## src/rtl/alarm_ctrl_pkg.sv

```systemverilog
// Shared definitions for the alarm controller: FSM state type, BCD digit
// width, the wrap limits of the alarm hour/minute registers and the width of
// the shared seconds counter.
package alarm_ctrl_pkg;

  localparam int BCD_W = 4;

  // Largest value each 2-digit BCD field may hold before wrapping to 00.
  localparam logic [2*BCD_W-1:0] MAX_HOUR_BCD = 8'h23;
  localparam logic [2*BCD_W-1:0] MAX_MIN_BCD  = 8'h59;

  // Seconds counter used for both the ring timeout and the snooze interval.
  localparam int CNT_W = 10;

  typedef enum logic [1:0] {
    ST_IDLE    = 2'd0,
    ST_RINGING = 2'd1,
    ST_SNOOZE  = 2'd2
  } alm_state_e;

endpackage

```

## src/rtl/alarm_ctrl_bcd_wrap_inc.sv

```systemverilog
// bcd_wrap_inc: combinational 2-digit BCD increment that wraps to 00 after
// MAX_BCD.
//   val  in  8  current BCD value {tens, ones}
//   nxt  out 8  val + 1 in BCD, or 00 when val == MAX_BCD
module bcd_wrap_inc
  import alarm_ctrl_pkg::*;
#(
  parameter logic [2*BCD_W-1:0] MAX_BCD = 8'h59
) (
  input  logic [2*BCD_W-1:0] val,
  output logic [2*BCD_W-1:0] nxt
);

  logic [BCD_W-1:0] tens;
  logic [BCD_W-1:0] ones;

  assign tens = val[2*BCD_W-1:BCD_W];
  assign ones = val[BCD_W-1:0];

  always_comb begin
    nxt = '0;
    if (val == MAX_BCD) begin
      nxt = '0;
    end else if (ones == BCD_W'(9)) begin
      nxt = {tens + BCD_W'(1), {BCD_W{1'b0}}};
    end else begin
      nxt = {tens, ones + BCD_W'(1)};
    end
  end

endmodule

```

## src/rtl/alarm_ctrl.sv

```systemverilog
// alarm_ctrl: alarm-clock alarm register and ring/snooze controller.
//   clk        in   1   mains tick clock, single domain
//   rst_n      in   1   asynchronous active-low reset
//   time_bcd   in  24   current time {Ht,Ho,Mt,Mo,St,So}, 24h BCD
//   sec_pulse  in   1   one-cycle 1 Hz strobe
//   alm_set    in   1   alarm-set mode (level)
//   inc_h      in   1   alarm hour +1 (pulse)
//   inc_m      in   1   alarm minute +1 (pulse)
//   alm_en     in   1   alarm armed (level)
//   snooze     in   1   snooze request (pulse)
//   stop       in   1   stop request (pulse)
//   buzz       out  1   registered buzzer drive, beats at 1/2 Hz while ringing
//   ringing    out  1   state is RINGING
//   snoozing   out  1   state is SNOOZE
//   alm_bcd    out 16   alarm time {Ht,Ho,Mt,Mo}
module alarm_ctrl
  import alarm_ctrl_pkg::*;
#(
  parameter int RING_SECS   = 60,
  parameter int SNOOZE_SECS = 540,
  parameter int MAX_SNOOZE  = 3
) (
  input  logic        clk,
  input  logic        rst_n,
  input  logic [23:0] time_bcd,
  input  logic        sec_pulse,
  input  logic        alm_set,
  input  logic        inc_h,
  input  logic        inc_m,
  input  logic        alm_en,
  input  logic        snooze,
  input  logic        stop,
  output logic        buzz,
  output logic        ringing,
  output logic        snoozing,
  output logic [15:0] alm_bcd
);

  localparam int SNZ_W = (MAX_SNOOZE < 1) ? 1 : $clog2(MAX_SNOOZE + 1);

  alm_state_e state_q, state_d;
  logic [CNT_W-1:0] cnt_q, cnt_d;
  logic [SNZ_W-1:0] snz_q, snz_d;
  logic             beat_q, beat_d;
  logic             buzz_q;
  logic [7:0]       alm_h_q, alm_m_q;
  logic [7:0]       alm_h_inc, alm_m_inc;
  logic             alm_match;
  logic             ring_done;
  logic             snz_done;

  bcd_wrap_inc #(.MAX_BCD(MAX_HOUR_BCD)) u_hour_inc (
    .val (alm_h_q),
    .nxt (alm_h_inc)
  );

  bcd_wrap_inc #(.MAX_BCD(MAX_MIN_BCD)) u_min_inc (
    .val (alm_m_q),
    .nxt (alm_m_inc)
  );

  // Only the :00 second of the matching minute triggers, so a stopped alarm
  // cannot re-fire later in the same minute.
  assign alm_match = (time_bcd[23:8] == {alm_h_q, alm_m_q}) && (time_bcd[7:0] == 8'h00);
  assign ring_done = sec_pulse && (cnt_q == CNT_W'(RING_SECS - 1));
  assign snz_done  = sec_pulse && (cnt_q == CNT_W'(SNOOZE_SECS - 1));

  // Next state: disarm beats stop beats snooze beats timeout.
  always_comb begin
    state_d = state_q;
    snz_d   = snz_q;
    if (!alm_en) begin
      state_d = ST_IDLE;
      snz_d   = '0;
    end else begin
      case (state_q)
        ST_IDLE: begin
          if (!alm_set && sec_pulse && alm_match) state_d = ST_RINGING;
        end
        ST_RINGING: begin
          if (stop) begin
            state_d = ST_IDLE;
            snz_d   = '0;
          end else if (snooze && (snz_q < SNZ_W'(MAX_SNOOZE))) begin
            state_d = ST_SNOOZE;
            snz_d   = snz_q + SNZ_W'(1);
          end else if (ring_done) begin
            state_d = ST_IDLE;
            snz_d   = '0;
          end
        end
        ST_SNOOZE: begin
          if (stop) begin
            state_d = ST_IDLE;
            snz_d   = '0;
          end else if (snz_done) begin
            state_d = ST_RINGING;
          end
        end
        default: begin
          state_d = ST_IDLE;
          snz_d   = '0;
        end
      endcase
    end
  end

  // Seconds counter restarts on every state change; beat starts high on
  // RINGING entry so the buzzer sounds immediately.
  always_comb begin
    cnt_d  = cnt_q;
    beat_d = beat_q;
    if (state_d != state_q) begin
      cnt_d = '0;
    end else if (sec_pulse && (state_q != ST_IDLE)) begin
      cnt_d = cnt_q + CNT_W'(1);
    end

    if (state_d != ST_RINGING) begin
      beat_d = 1'b0;
    end else if (state_q != ST_RINGING) begin
      beat_d = 1'b1;
    end else if (sec_pulse) begin
      beat_d = ~beat_q;
    end
  end

  always_ff @(posedge clk or negedge rst_n) begin
    if (!rst_n) begin
      state_q <= ST_IDLE;
      cnt_q   <= '0;
      snz_q   <= '0;
      beat_q  <= 1'b0;
      buzz_q  <= 1'b0;
      alm_h_q <= 8'h00;
      alm_m_q <= 8'h00;
    end else begin
      state_q <= state_d;
      cnt_q   <= cnt_d;
      snz_q   <= snz_d;
      beat_q  <= beat_d;
      buzz_q  <= (state_d == ST_RINGING) && beat_d;
      if (alm_set && (state_q == ST_IDLE)) begin
        if (inc_h) alm_h_q <= alm_h_inc;
        if (inc_m) alm_m_q <= alm_m_inc;
      end
    end
  end

  assign buzz     = buzz_q;
  assign ringing  = (state_q == ST_RINGING);
  assign snoozing = (state_q == ST_SNOOZE);
  assign alm_bcd  = {alm_h_q, alm_m_q};

endmodule

```

## config.mk

```make
export PLATFORM = ihp-sg13g2
export DESIGN_NAME = alarm_ctrl
export DESIGN_NICKNAME = d
export VERILOG_FILES = /design/src/rtl/alarm_ctrl_pkg.sv /design/src/rtl/alarm_ctrl_bcd_wrap_inc.sv /design/src/rtl/alarm_ctrl.sv
export SDC_FILE = /design/constraint.sdc
export NUM_CORES = 1
export LEC_CHECK = 0
export ABC_AREA = 1
export ABC_CLOCK_PERIOD_IN_PS = 3200
export BUFFER_PORTS_ARGS = -buffer_cell sg13g2_buf_2
export CORE_MARGIN = 17
export CORE_UTILIZATION = 55
export DETAILED_ROUTE_END_ITERATION = 12
export PLACE_DENSITY_LB_ADDON = 0.12
export SYNTH_ARGS = -nofsm -noshare
export SYNTH_HDL_FRONTEND = slang
export SYNTH_HIERARCHICAL = 1
export SYNTH_SLANG_ARGS = --single-unit
```

## constraint.sdc

```tcl
create_clock -name clk -period 3.2 [get_ports clk]
set_clock_uncertainty 0.15 [all_clocks]
set_input_delay 0.8 -clock clk [delete_from_list [all_inputs] [get_ports clk]]
set_output_delay 0.8 -clock clk [all_outputs]
set_load 0.1 [all_outputs]
```

# Word level (Yosys, flattened, before mapping)
# Index checks and enable logic that the tools add are counted.
# totals
mem_bits_rw	0
mem_count	0
ff_bits	32
wordCells	77
inputBits	33
latch_bits	0
mem_bits_ro	0
# op_classes
order_cmp	1
n_eq_ne	16
bitwise	1
div_mod_pow	0
multipliers	0
n_addsub	6
muxes	23
reduce_logical	21
n_shift	0
# op_table
operator	count
$mux 8	4
$mux 2	12
$mux 10	2
$add 4x1->4 const B	4
$eq 16x16->1	1
$pmux 2 s3	2
$add 10x1->10 const B	1
$eq 10x10->1 const B	1
$eq 10x6->1 const B	1
$logic_and 1x1->1	9
$reduce_and 3->1	3
$eq 4x4->1 const B	2
$eq 8x6->1 const B	1
$eq 8x7->1 const B	1
$logic_not 8->1	1
$reduce_bool 2->1	4
$ne 5x3->1 const B	1
$eq 2x1->1 const B	2
$ne 2x1->1 const B	2
$reduce_and 2->1	2
$mux 1	3
$ne 3x3->1 const B	1
$add 2x1->2 const B	1
$eq 2x2->1 const B	1
other kinds (6)	6

# Depth between registers and ports, before layout
# Gate-level depths: netlist of run 1.
# logic_depth
depth_word	10
depth_mapped	14
depth_no_buf	14

# By module
# Netlist of run 1, hierarchy kept.
# modules_own_cells
module	instances	seq_area_each_um2	cells_per_inst	area_each_um2
alarm_ctrl	1	1518.7	205	3227.8
bcd_wrap_inc (u_min_inc)	1	0.0	36	295.7
bcd_wrap_inc (u_hour_inc)	1	0.0	33	281.2

# Worst setup path before layout of run 1
# No wires, ideal clock.
# synth_timing
path_kind	flip-flop to flip-flop
startpoint	register state_q[1]
endpoint	register cnt_q[0]
stages_incl_launch_ff	11
path_buffers	0
period_less_slack_ns	1.878
t_required_ns	2.924
t_arrival_ns	1.602
setup_slack_ns	1.322
cell_sequence	dfrbpq_1 > inv_4 > nor2_1 > nand2_1 > nor2_1 > nor2_2 > nand2_2 > nand3_1 > nand2_1 > nand2_2 > nor2b_2
# synth_between
word_cells_on_any_way	16
classes_between	3 x eq/ne; 9 x mux; 4 x reduce/logical
# synth_lines
item	line	rtl
from (decl)	alarm_ctrl.sv:41	alm_state_e state_q, state_d;
from (signal assigned)	alarm_ctrl.sv:138	state_q <= state_d;
$eq 2x2->1 *	-	
via snoozing	alarm_ctrl.sv:35	output logic snoozing,
$pmux 2 s3 *	alarm_ctrl.sv:76	case (state_q)
$mux 2 *	alarm_ctrl.sv:72	if (!alm_en) begin
$ne 2x2->1 *	alarm_ctrl.sv:113	if (state_d != state_q) begin
$mux 10 / $reduce_bool 2->1 (equally long branches)	-	
to (signal assigned)	alarm_ctrl.sv:139	cnt_q <= cnt_d;
to (decl)	alarm_ctrl.sv:42	logic [CNT_W-1:0] cnt_q, cnt_d;
# The timed path passes the listed nets; every way through them passes the cells marked *.
# A chain may end at the register's enable or synchronous reset.

# Worst setup path in the final report of run 1
# layout_timing
startpoint	input alm_set
endpoint	register cnt_q[1]
# layout_between
elab_chain_cells	8
word_cells_on_any_way	9
classes_between	1 x eq/ne; 4 x mux; 4 x reduce/logical
# layout_lines
item	line	rtl
from (decl)	alarm_ctrl.sv:27	input logic alm_set,
$logic_not 1->1 *	alarm_ctrl.sv:78	if (!alm_set && sec_pulse && alm_match) state_d = ST_RINGING;
$logic_and 1x1->1 * (2 in a row)	alarm_ctrl.sv:78	
$mux 2 *	alarm_ctrl.sv:78	
$pmux 2 s3 *	alarm_ctrl.sv:76	
$mux 2 *	alarm_ctrl.sv:72	
$ne 2x2->1 *	alarm_ctrl.sv:113	
$mux 10 / $reduce_bool 2->1 (equally long branches)	-	
# Every way passes the cells marked *; elsewhere a longest branch is shown, timed or not.

==> flow_summary.toml, run 1 <==
[setup_path]
worstSetupEndpointType = "flip-flop"
critical_path_class = "in2reg"
crit_fanout = 8
critical_path.cell_chain = "buf_2, inv_1, nand2b_1, nor2_1, nand2_1, nor2_1, nand2_1, nor2b_2, nand2_2, nand2_2, nand2_2, nand2_1, nand2_1, nand2_2, buf_1, nor2b_2"
critical_path_arrival_ns = 1.92
start_kind = "input port"
slowest_delay_ns = 0.23
cp.required_ns = 3.15
critPathTopFamily = "simple AND/OR/NAND/NOR gates"
crit_buf_inv = 3
slowest_stage = "buf_1"

[yosys]
syn-num-nets = 307
synth-seq-cells = 31
syn_area_per_cell_um2 = 13.9
syn_inst = 274
synth_comb_area_leader = "simple AND/OR/NAND/NOR gates"
synth-compound-area-share_pct = 3.67
ys_seq_area_share_pct = 39.9
synth_mux_area_share_pct = 6.68
yosys.cell_types.count = 27
syn_area_um2 = 3800
synth_top_area_share_pct = 39.9
synth-xor-area-share_pct = 7.25
synth.largest_area_cell = "dfrbpq_1"
synth-simple-area-share_pct = 35.0
synth.area.top_cells = "dfrbpq_1 (40%), nor2_1 (8.0%), nand2_1 (7.8%)"
yosys_warnings = 5

[die]
fp.coreArea_um2 = 6550
io_pins = 52
start_util_pct = 58.1
die_y_um = 117
num_tap_cells = 0
die_area_um2 = 13700
die_w_um = 117
rows = 21

[clock_network]
cts_tree = "built"
cts_buffer_depth = 2
clock-sinks = 31
cts-root-buf = "buf_4"
clk_latency_ns = 0.22
htree_levels = 3
postCtsSetupRepairBufs = 0
cts.clk_slew.worst_paths_ns = 0.04
postCtsHoldBufs = 0
cts_resized = 0
cts_buffers = 9

[power_and_ir_drop]
pwr-share-comb_pct = 36.8
netSwitchingPower_uw = 520
pwr_density_cell_nw_per_um2 = 313
irDropWorstVdd_uv = 3620
leakagePower_nw = 150
total_power_mw = 1.39
intPower_uw = 871
pwr-share-clk_pct = 13.9
seq_power_share_pct = 49.3
switching_share_pct = 37.4

[timing]
hold_violations = 0
maxSlewHeadroom_pct = 80.8
final_max_slew_viol_count = 0
period_needed_ns = 1.97
period_share_pct = 61.7
setup_viol = 0
worst_pin_slew_ns = 0.481
max_freq_mhz = 507
drv_fanout = 0
rsz0062_at_grt = "false"
totalNegativeSetupSlack_ns = 0

[placed_design]
finalWeightedCongestion = 0.562
placed_area_um2 = 4310
port_buffers = 51
dpl.hpwl_um = 5680
dp.cells = 331

[run_status]
status = "complete, no violations"

[routing]
dr_wl_metal3_um = 3140
via_count = 1852
wl_per_cell_um = 20.5
drtPass1Iterations = 4
metal4WireLength_um = 84
wl_metal2_um = 3780
drtAntennaViolNets = 0
wirelength_um = 7000
via_per_inst = 5.43
drc = 0
first_iter_violations = 98

[global_route]
grt_pass1_vias = 1946
globalRoute.totalOverflow = 0
globalRouteTotalUtil_pct = 7.56
grt_pass1_wl_um = 11500
grt_max_degree = 9
antenna_found_initial = 0

[flow_run]
drv_cap = 0

[layout]
fin_util_pct = 67.9
area_delta_synth_final_pct = 16.9
fin_cells = 341
drive_above_1_share_pct = 30.2
fin_area_um2 = 4450
nets = 375
antennaDiodeCount = 0

[worst_hold_path]
hp-class = "reg2reg"
==> cells by family (layout without fill, tap and decap cells) <==
group,after synthesis,after routing
simple gates,149,149
buf+inv,46,113
flops,31,31
xor+xnor,19,19
compound gates,15,15
mux,14,14
==> registers in the layout, summed over array words and instances (netlist names) <==
name and cells:
alm_m_q 8, snz_q 2, cnt_q 10, alm_h_q 8
state_q 2, beat_q 1
==> cells in the final DEF (no fill, tap or decap) <==
master / instances
inv_1: 37
nand3_1: 10
o21ai_1: 4
xor2_1: 5
nand3b_1: 1
buf_4: 9
nor2_1: 42
inv_2: 3
dfrbpq_1: 31
nor2b_2: 14
nor3_2: 3
nor2_2: 6
nand2_1: 41
mux2_1: 14
nand2b_1: 5
xnor2_1: 14
nor3_1: 5
or2_1: 1
buf_2: 51
nand2_2: 11
a22oi_1: 2
nor4_2: 1
nand4_1: 4
nor4_1: 1
buf_1: 8
and2_1: 1
nor2b_1: 3
inv_4: 5
a21oi_1: 9
==> tightest hold or removal path: cells and delay by family, from the launching register on <==
kind,cells,cell delay (ns)
AOI/OAI and AO/OA,1,0.05
buffers and inverters,1,0.04
DFF,1,0.17
==> power groups by stage <==
| stage | sequential [mW] | clock (mW) | combinational [mW] |
|---|---|---|---|
| after floorplan | 0.899 | 0 | 0.193 |
| after global placement | 0.689 | 0 | 0.505 |
| after detailed placement | 0.692 | 0 | 0.512 |
| after CTS | 0.687 | 0.198 | 0.514 |
| after global routing | 0.697 | 0.216 | 0.549 |
| final | 0.686 | 0.193 | 0.512 |
==> synthesized netlist by cell type <==
| cell | instances |
|---|---|
| inv_4 | 5 |
| nor2_1 | 42 |
| nand2_1 | 41 |
| inv_1 | 36 |
| nand2b_1 | 5 |
| nor4_1 | 1 |
| nor3_2 | 3 |
| buf_1 | 2 |
| o21ai_1 | 4 |
| nor2_2 | 6 |
| and2_1 | 1 |
| nand4_1 | 4 |
| xnor2_1 | 14 |
| nor3_1 | 5 |
| nand2_2 | 11 |
| xor2_1 | 5 |
| nor2b_1 | 3 |
| mux2_1 | 14 |
| inv_2 | 3 |
| a21oi_1 | 9 |
| nor4_2 | 1 |
| nand3_1 | 10 |
| or2_1 | 1 |
| a22oi_1 | 2 |
| dfrbpq_1 | 31 |
| nor2b_2 | 14 |
| nand3b_1 | 1 |
==> per-stage QoR <==
| stage | setup WS (ns) | hold WS (ns) |
|---|---|---|
| after floorplan | 1.32 | 0.124 |
| after global placement | 1.06 | 0.138 |
| after detailed placement | 1.01 | 0.141 |
| after CTS | 1.24 | 0.152 |
| after global routing | 1.09 | 0.171 |
| final | 1.23 | 0.147 |
==> per-layer routing <==
layer   up-vias  part of all wire, %  global-route usage, %
Metal5        -                    0                      0
Metal4        0                  1.2                      0
Metal3       20                   45                   12.0
Metal2      818                   54                   19.2
Metal1     1014                    -                      -
==> worst paths after layout <==
check	start	to	slack [ns]	cells past startpoint
setup / recovery	alm_set	cnt_q[1]	1.23	16
hold / removal	snz_q[1]	snz_q[1]	0.15	2
setup reg to reg	alm_h_q[5]	cnt_q[1]	1.56	15
hold reg to reg	snz_q[1]	snz_q[1]	0.15	2
max in group asynchronous	rst_n	alm_m_q[6]	1.75	3
min in group asynchronous	rst_n	cnt_q[6]	0.63	1
==> layout make-up <==
| type | instances | area (um^2) |
|---|---|---|
| flip-flops and latches | 31 | 1520 |
| clock inverters | 1 | 5.44 |
| inverters | 44 | 272 |
| repair buffers | 59 | 521 |
| fillers | 359 | 2110 |
| multi-input cells | 197 | 2000 |
| clock buffers | 9 | 131 |
(Power assumes the default switching activity.)
==> inputs of run 2 (changes only) <==
--- a/config.mk
+++ b/config.mk
@@ -6,10 +6,10 @@
 export NUM_CORES = 1
 export LEC_CHECK = 0
 export ABC_AREA = 1
-export ABC_CLOCK_PERIOD_IN_PS = 3200
+export ABC_CLOCK_PERIOD_IN_PS = 1600
 export BUFFER_PORTS_ARGS = -buffer_cell sg13g2_buf_2
 export CORE_MARGIN = 17
-export CORE_UTILIZATION = 55
+export CORE_UTILIZATION = 50
 export DETAILED_ROUTE_END_ITERATION = 12
 export PLACE_DENSITY_LB_ADDON = 0.12
 export SYNTH_ARGS = -nofsm -noshare
==> constraint.sdc (replaced) <==
create_clock -name clk -period 1.6 [get_ports clk]
set_clock_uncertainty 0.15 [all_clocks]
set_input_delay 0.4 -clock clk [delete_from_list [all_inputs] [get_ports clk]]
set_output_delay 0.4 -clock clk [all_outputs]
set_load 0.1 [all_outputs]
==> run 2 against run 1 <==
  * Clock power grew 120%
  * Sequential power grew 100%
  * Sequential share of layout area shrank 0.52 points
  * Critical path depth shrank 1
  * Via count shrank 3.4%
  * Clock-buffer cell count grew 5
  * Die area grew 7.0%
  * Setup slack lost 1.0 ns
  * Global-route usage shrank 1.1 points
  * Core utilization shrank 4.9 points
==> flow_summary.toml, run 2 (same netlist as run 1, synthesis figures left out) <==
[global_route]
globalRoute.totalOverflow = 0
grt_max_degree = 9
grt_pass1_wl_um = 10600
antenna_found_initial = 0
globalRouteTotalUtil_pct = 6.50
grt_pass1_vias = 1844

[layout]
antennaDiodeCount = 0
drive_above_1_share_pct = 31.9
nets = 380
layout_common_cells = "buf_2 (51), nand2_1 (41), nor2_1 (41)"
final_common_cell = "buf_2"
largest_reg_flops = 10
area_delta_synth_final_pct = 19.6
reg_top3 = "cnt_q: 10 flops, alm_h_q: 8 flops, alm_m_q: 8 flops"
top_register = "cnt_q"

[power_and_ir_drop]
irDropWorstVdd_uv = 11400
total_power_mw = 2.82
leakagePower_nw = 186
pwr_density_cell_nw_per_um2 = 621

[setup_path]
reg2reg_from = "alm_h_q[0]"
endpoint = "cnt_q[1]"
critical_path_arrival_ns = 1.34
cp.required_ns = 1.55
worstSetupEndpointType = "flip-flop"
critical_path_class = "in2reg"
start_kind = "input port"
crit_fanout = 5
worstReg2RegEnd = "cnt_q[1]"
r2r_cells = 11
cp-startpoint = "alm_set"
timing.reg2reg.setup_slack_ns = 0.21

[die]
die_area_um2 = 14700
die_w_um = 121
fp.coreArea_um2 = 7220
io_pins = 52
rows = 22
die_y_um = 121
num_tap_cells = 0
start_util_pct = 52.7

[clock_network]
cts.clk_slew.worst_paths_ns = 0.04
cts_resized = 0
clock-sinks = 31
postCtsHoldBufs = 0
postCtsSetupRepairBufs = 0
clk_latency_ns = 0.22
cts_tree = "built"
htree_levels = 3
cts_buffers = 9
cts_buffer_depth = 2
cts-root-buf = "buf_4"

[timing]
setup_viol = 0
drv_fanout = 0
holdWs_ns = 0.151
maxSlewHeadroom_pct = 82.8
final_max_slew_viol_count = 0
hold_violations = 0
max_freq_mhz = 719
period_needed_ns = 1.39
timing.final.ws_setup_ns = 0.210
rsz0062_at_grt = "false"
worst_pin_slew_ns = 0.431
period_share_pct = 86.9

[placed_design]
port_buffers = 51
post-place-ws_ns = -0.0270
finalWeightedCongestion = 0.553
dpl.hpwl_um = 5430

[routing]
wl_per_cell_um = 19.0
wirelength_um = 6660
first_iter_violations = 104
via_count = 1789
drtPass1Iterations = 5
drtAntennaViolNets = 0
drc = 0
via_per_inst = 5.10

[flow_run]
drv_cap = 0

[run_status]
status = "complete, no violations"

[worst_hold_path]
hp-class = "reg2reg"
## run 2: how the worst min path moves through the flow
stage / start / to / slack (ns) / depth (start not counted)
after floorplan: snz_q[1] / snz_q[1] / 0.12 / 2
after global placement: snz_q[1] / snz_q[1] / 0.14 / 2
after detailed placement: snz_q[1] / snz_q[1] / 0.14 / 2
after CTS: snz_q[1] / snz_q[1] / 0.15 / 2
after global routing: snz_q[1] / snz_q[1] / 0.18 / 2
final: snz_q[1] / snz_q[1] / 0.15 / 2
## run 2: metrics by stage
stage	TNS (ns)	instance area, um^2	util (%)	cells
5_1_grt	0	4550	63.0	351
3_5_place_dp	-0.160	4380	60.6	336
3_3_place_gp	0	4380	60.6	336
4_1_cts	0	4550	63.0	351
6_report	0	4550	63.0	351
2_1_floorplan	0	3820	-	274
## run 2: layer usage
metal / wire, um / vias to the layer above / track usage, %
Metal1: - / 1028 / -
Metal2: 3780 / 730 / 16.5
Metal3: 2780 / 31 / 10.2
Metal4: 96 / 0 / 0
Metal5: 0 / - / 0
## run 2: cell type report
cell class,count,area [um^2]
clock inverters,1,5.44
clock buffers,14,167
inverters,44,272
fillers,406,2680
flip-flops and latches,31,1530
multi-input cells,197,2000
repair buffers,64,572
## run 2: critical path: stages
cell	delay (ns)
buf_2	0.07
inv_1	0.03
nand2b_1	0.05
nor2_1	0.08
nand2_1	0.06
nor2_1	0.06
nand2_1	0.07
nor2b_2	0.06
nand2_2	0.05
nand2_2	0.04
nand3_1	0.08
nand2_1	0.07
nand2_2	0.07
buf_4	0.11
nor2b_2	0.04
## run 2: power breakdown
| part | switching (mW) | internal, mW |
|---|---|---|
| logic | 0.703 | 0.309 |
| clock network | 0.190 | 0.242 |
| registers | 0.143 | 1.24 |
==> inputs of run 3 (changes only) <==
--- a/config.mk
+++ b/config.mk
@@ -9,8 +9,9 @@
 export ABC_CLOCK_PERIOD_IN_PS = 1600
 export BUFFER_PORTS_ARGS = -buffer_cell sg13g2_buf_2
 export CORE_MARGIN = 17
-export CORE_UTILIZATION = 50
+export CORE_UTILIZATION = 35
 export DETAILED_ROUTE_END_ITERATION = 12
+export MAX_ROUTING_LAYER = Metal4
 export PLACE_DENSITY_LB_ADDON = 0.12
 export SYNTH_ARGS = -nofsm -noshare
 export SYNTH_HDL_FRONTEND = slang
==> run 3 against run 2 <==
  * Wire length increased by 5.0%
  * Sequential share of layout area decreased by 0.17 points
  * Critical path depth down 2
  * Sequential power about the same
  * Clock power rose by 1%
  * Flip-flop and latch count unchanged
  * First-iteration DRC count shrank 22%
  * Maximum frequency is 0.45% lower
  * Largest cell class unchanged
  * Highest routed layer unchanged
==> flow_summary.toml, run 3 (same netlist as run 1, synthesis figures left out) <==
[run_status]
status = "complete, no violations"

[global_route]
grtUsagemetal2_pct = 13.1
grtUsagemetal4_pct = 0
globalRoute.totalOverflow = 0
globalRouteTotalUtil_pct = 7.48
grt_pass1_wl_um = 11600
top_usage_layer = "Metal2"
grt_pass1_vias = 1978
groute.layer.metal3.usage_pct = 8.84
grt_max_degree = 9
antenna_found_initial = 0

[die]
io_pins = 52
start_util_pct = 36.0
fp.coreArea_um2 = 10600
die_w_um = 138
die_y_um = 138
die_area_um2 = 19100
rows = 27
num_tap_cells = 0

[clock_network]
cts-root-buf = "buf_4"
cts_tree = "built"
clock-sinks = 31
cts_resized = 0
postCtsSetupRepairBufs = 0
cts_buffers = 9
postCtsHoldBufs = 0
cts.clk_slew.worst_paths_ns = 0.04
clk_latency_ns = 0.22
cts_buffer_depth = 2
htree_levels = 3

[setup_path]
worstSetupEndpointType = "flip-flop"
critical_path_arrival_ns = 1.34
crit_fanout = 6
cp.required_ns = 1.55
critical_path_class = "reg2reg"
start_kind = "flip-flop"

[routing]
drc = 0
wirelength_um = 6990
dr_wl_metal3_um = 3060
drtPass1Iterations = 4
wl_metal2_um = 3890
metal4WireLength_um = 45
wl_per_cell_um = 19.9
via_count = 1785
drtAntennaViolNets = 0
first_iter_violations = 81
via_per_inst = 5.07

[worst_hold_path]
hp-class = "reg2reg"

[timing]
max_freq_mhz = 716
period_share_pct = 87.3
hold_violations = 0
rsz0062_at_grt = "false"
drv_fanout = 0
maxSlewHeadroom_pct = 82.2
final_max_slew_viol_count = 0
setup_viol = 0
worst_pin_slew_ns = 0.446
totalNegativeSetupSlack_ns = 0
period_needed_ns = 1.40

[layout]
drive_above_1_share_pct = 32.1
largest_reg_flops = 10
reg_top3 = "cnt_q: 10 flops, alm_h_q: 8 flops, alm_m_q: 8 flops"
top_register = "cnt_q"
antennaDiodeCount = 0
area_delta_synth_final_pct = 20.2
layout_common_cells = "buf_2 (51), nand2_1 (41), nor2_1 (41)"
final_common_cell = "buf_2"
nFillCells = 695
nets = 381
fin_cells = 352

[placed_design]
finalWeightedCongestion = 0.634
dp.cells = 337
port_buffers = 51
dpl.hpwl_um = 5740

[power_and_ir_drop]
leakagePower_nw = 391
irDropWorstVdd_uv = 8310
pwr_density_cell_nw_per_um2 = 620

[flow_run]
drv_cap = 0
-- run 3: cell types whose count changed in the layout (fill, tap and decap cells not counted), sizes merged --
cell	delta
buf	+1
-- run 3: cell type report --
type / instances / area [um^2] / area share (%)
Multi-Input combinational cell: 197 / 2000 / 43.8
Clock inverter: 1 / 5.44 / 0.119
Inverter: 44 / 272 / 5.95
Sequential cell: 31 / 1530 / 33.5
Clock buffer: 14 / 167 / 3.65
Timing Repair Buffer: 65 / 595 / 13.0
-- run 3: through the flow --
step	hold slack [ns]	utilization [%]	area (um^2)	setup WS (ns)	total power, mW
2_1_floorplan	0.124	-	3820	0.00552	2.19
6_report	0.155	43.2	4570	0.204	2.84
4_1_cts	0.156	43.2	4570	0.174	2.87
5_1_grt	0.167	43.2	4570	0.0278	2.99
3_3_place_gp	0.140	41.6	4400	0.000214	2.42
3_5_place_dp	0.145	41.6	4400	-0.00981	2.43
-- run 3: critical path, cell delays in order (launching register included) --
cell and delay, ns:
dfrbpq_1 0.24, inv_2 0.06, nor2_1 0.04, nor2_1 0.06, nand2_1 0.05, nor2_1 0.11
nor2b_2 0.14, nand2_2 0.05, nand2_2 0.04, nand3_1 0.06, nand2_1 0.06, nand2_2 0.07
buf_8 0.10, nor2b_2 0.04
-- run 3: power breakdown --
part           internal [mW]  switching, mW
Clock                  0.242          0.196
Sequential              1.24          0.134
Combinational          0.314          0.713
Total                   1.79           1.04
-- run 3: worst paths after layout --
kind,from,end,slack [ns],depth (start not counted)
setup / recovery,alm_m_q[0],cnt_q[7],0.20,13
hold / removal,snz_q[0],snz_q[0],0.16,1
setup reg to reg,alm_m_q[0],cnt_q[7],0.20,13
hold reg to reg,snz_q[0],snz_q[0],0.16,1
max in group asynchronous,rst_n,alm_m_q[2],0.72,2
min in group asynchronous,rst_n,beat_q,0.28,1
-- run 3: layer usage --
metal	vias up	part of all wire, %
Metal5	-	0
Metal4	0	0.64
Metal3	8	44
Metal2	751	56
Metal1	1026	-
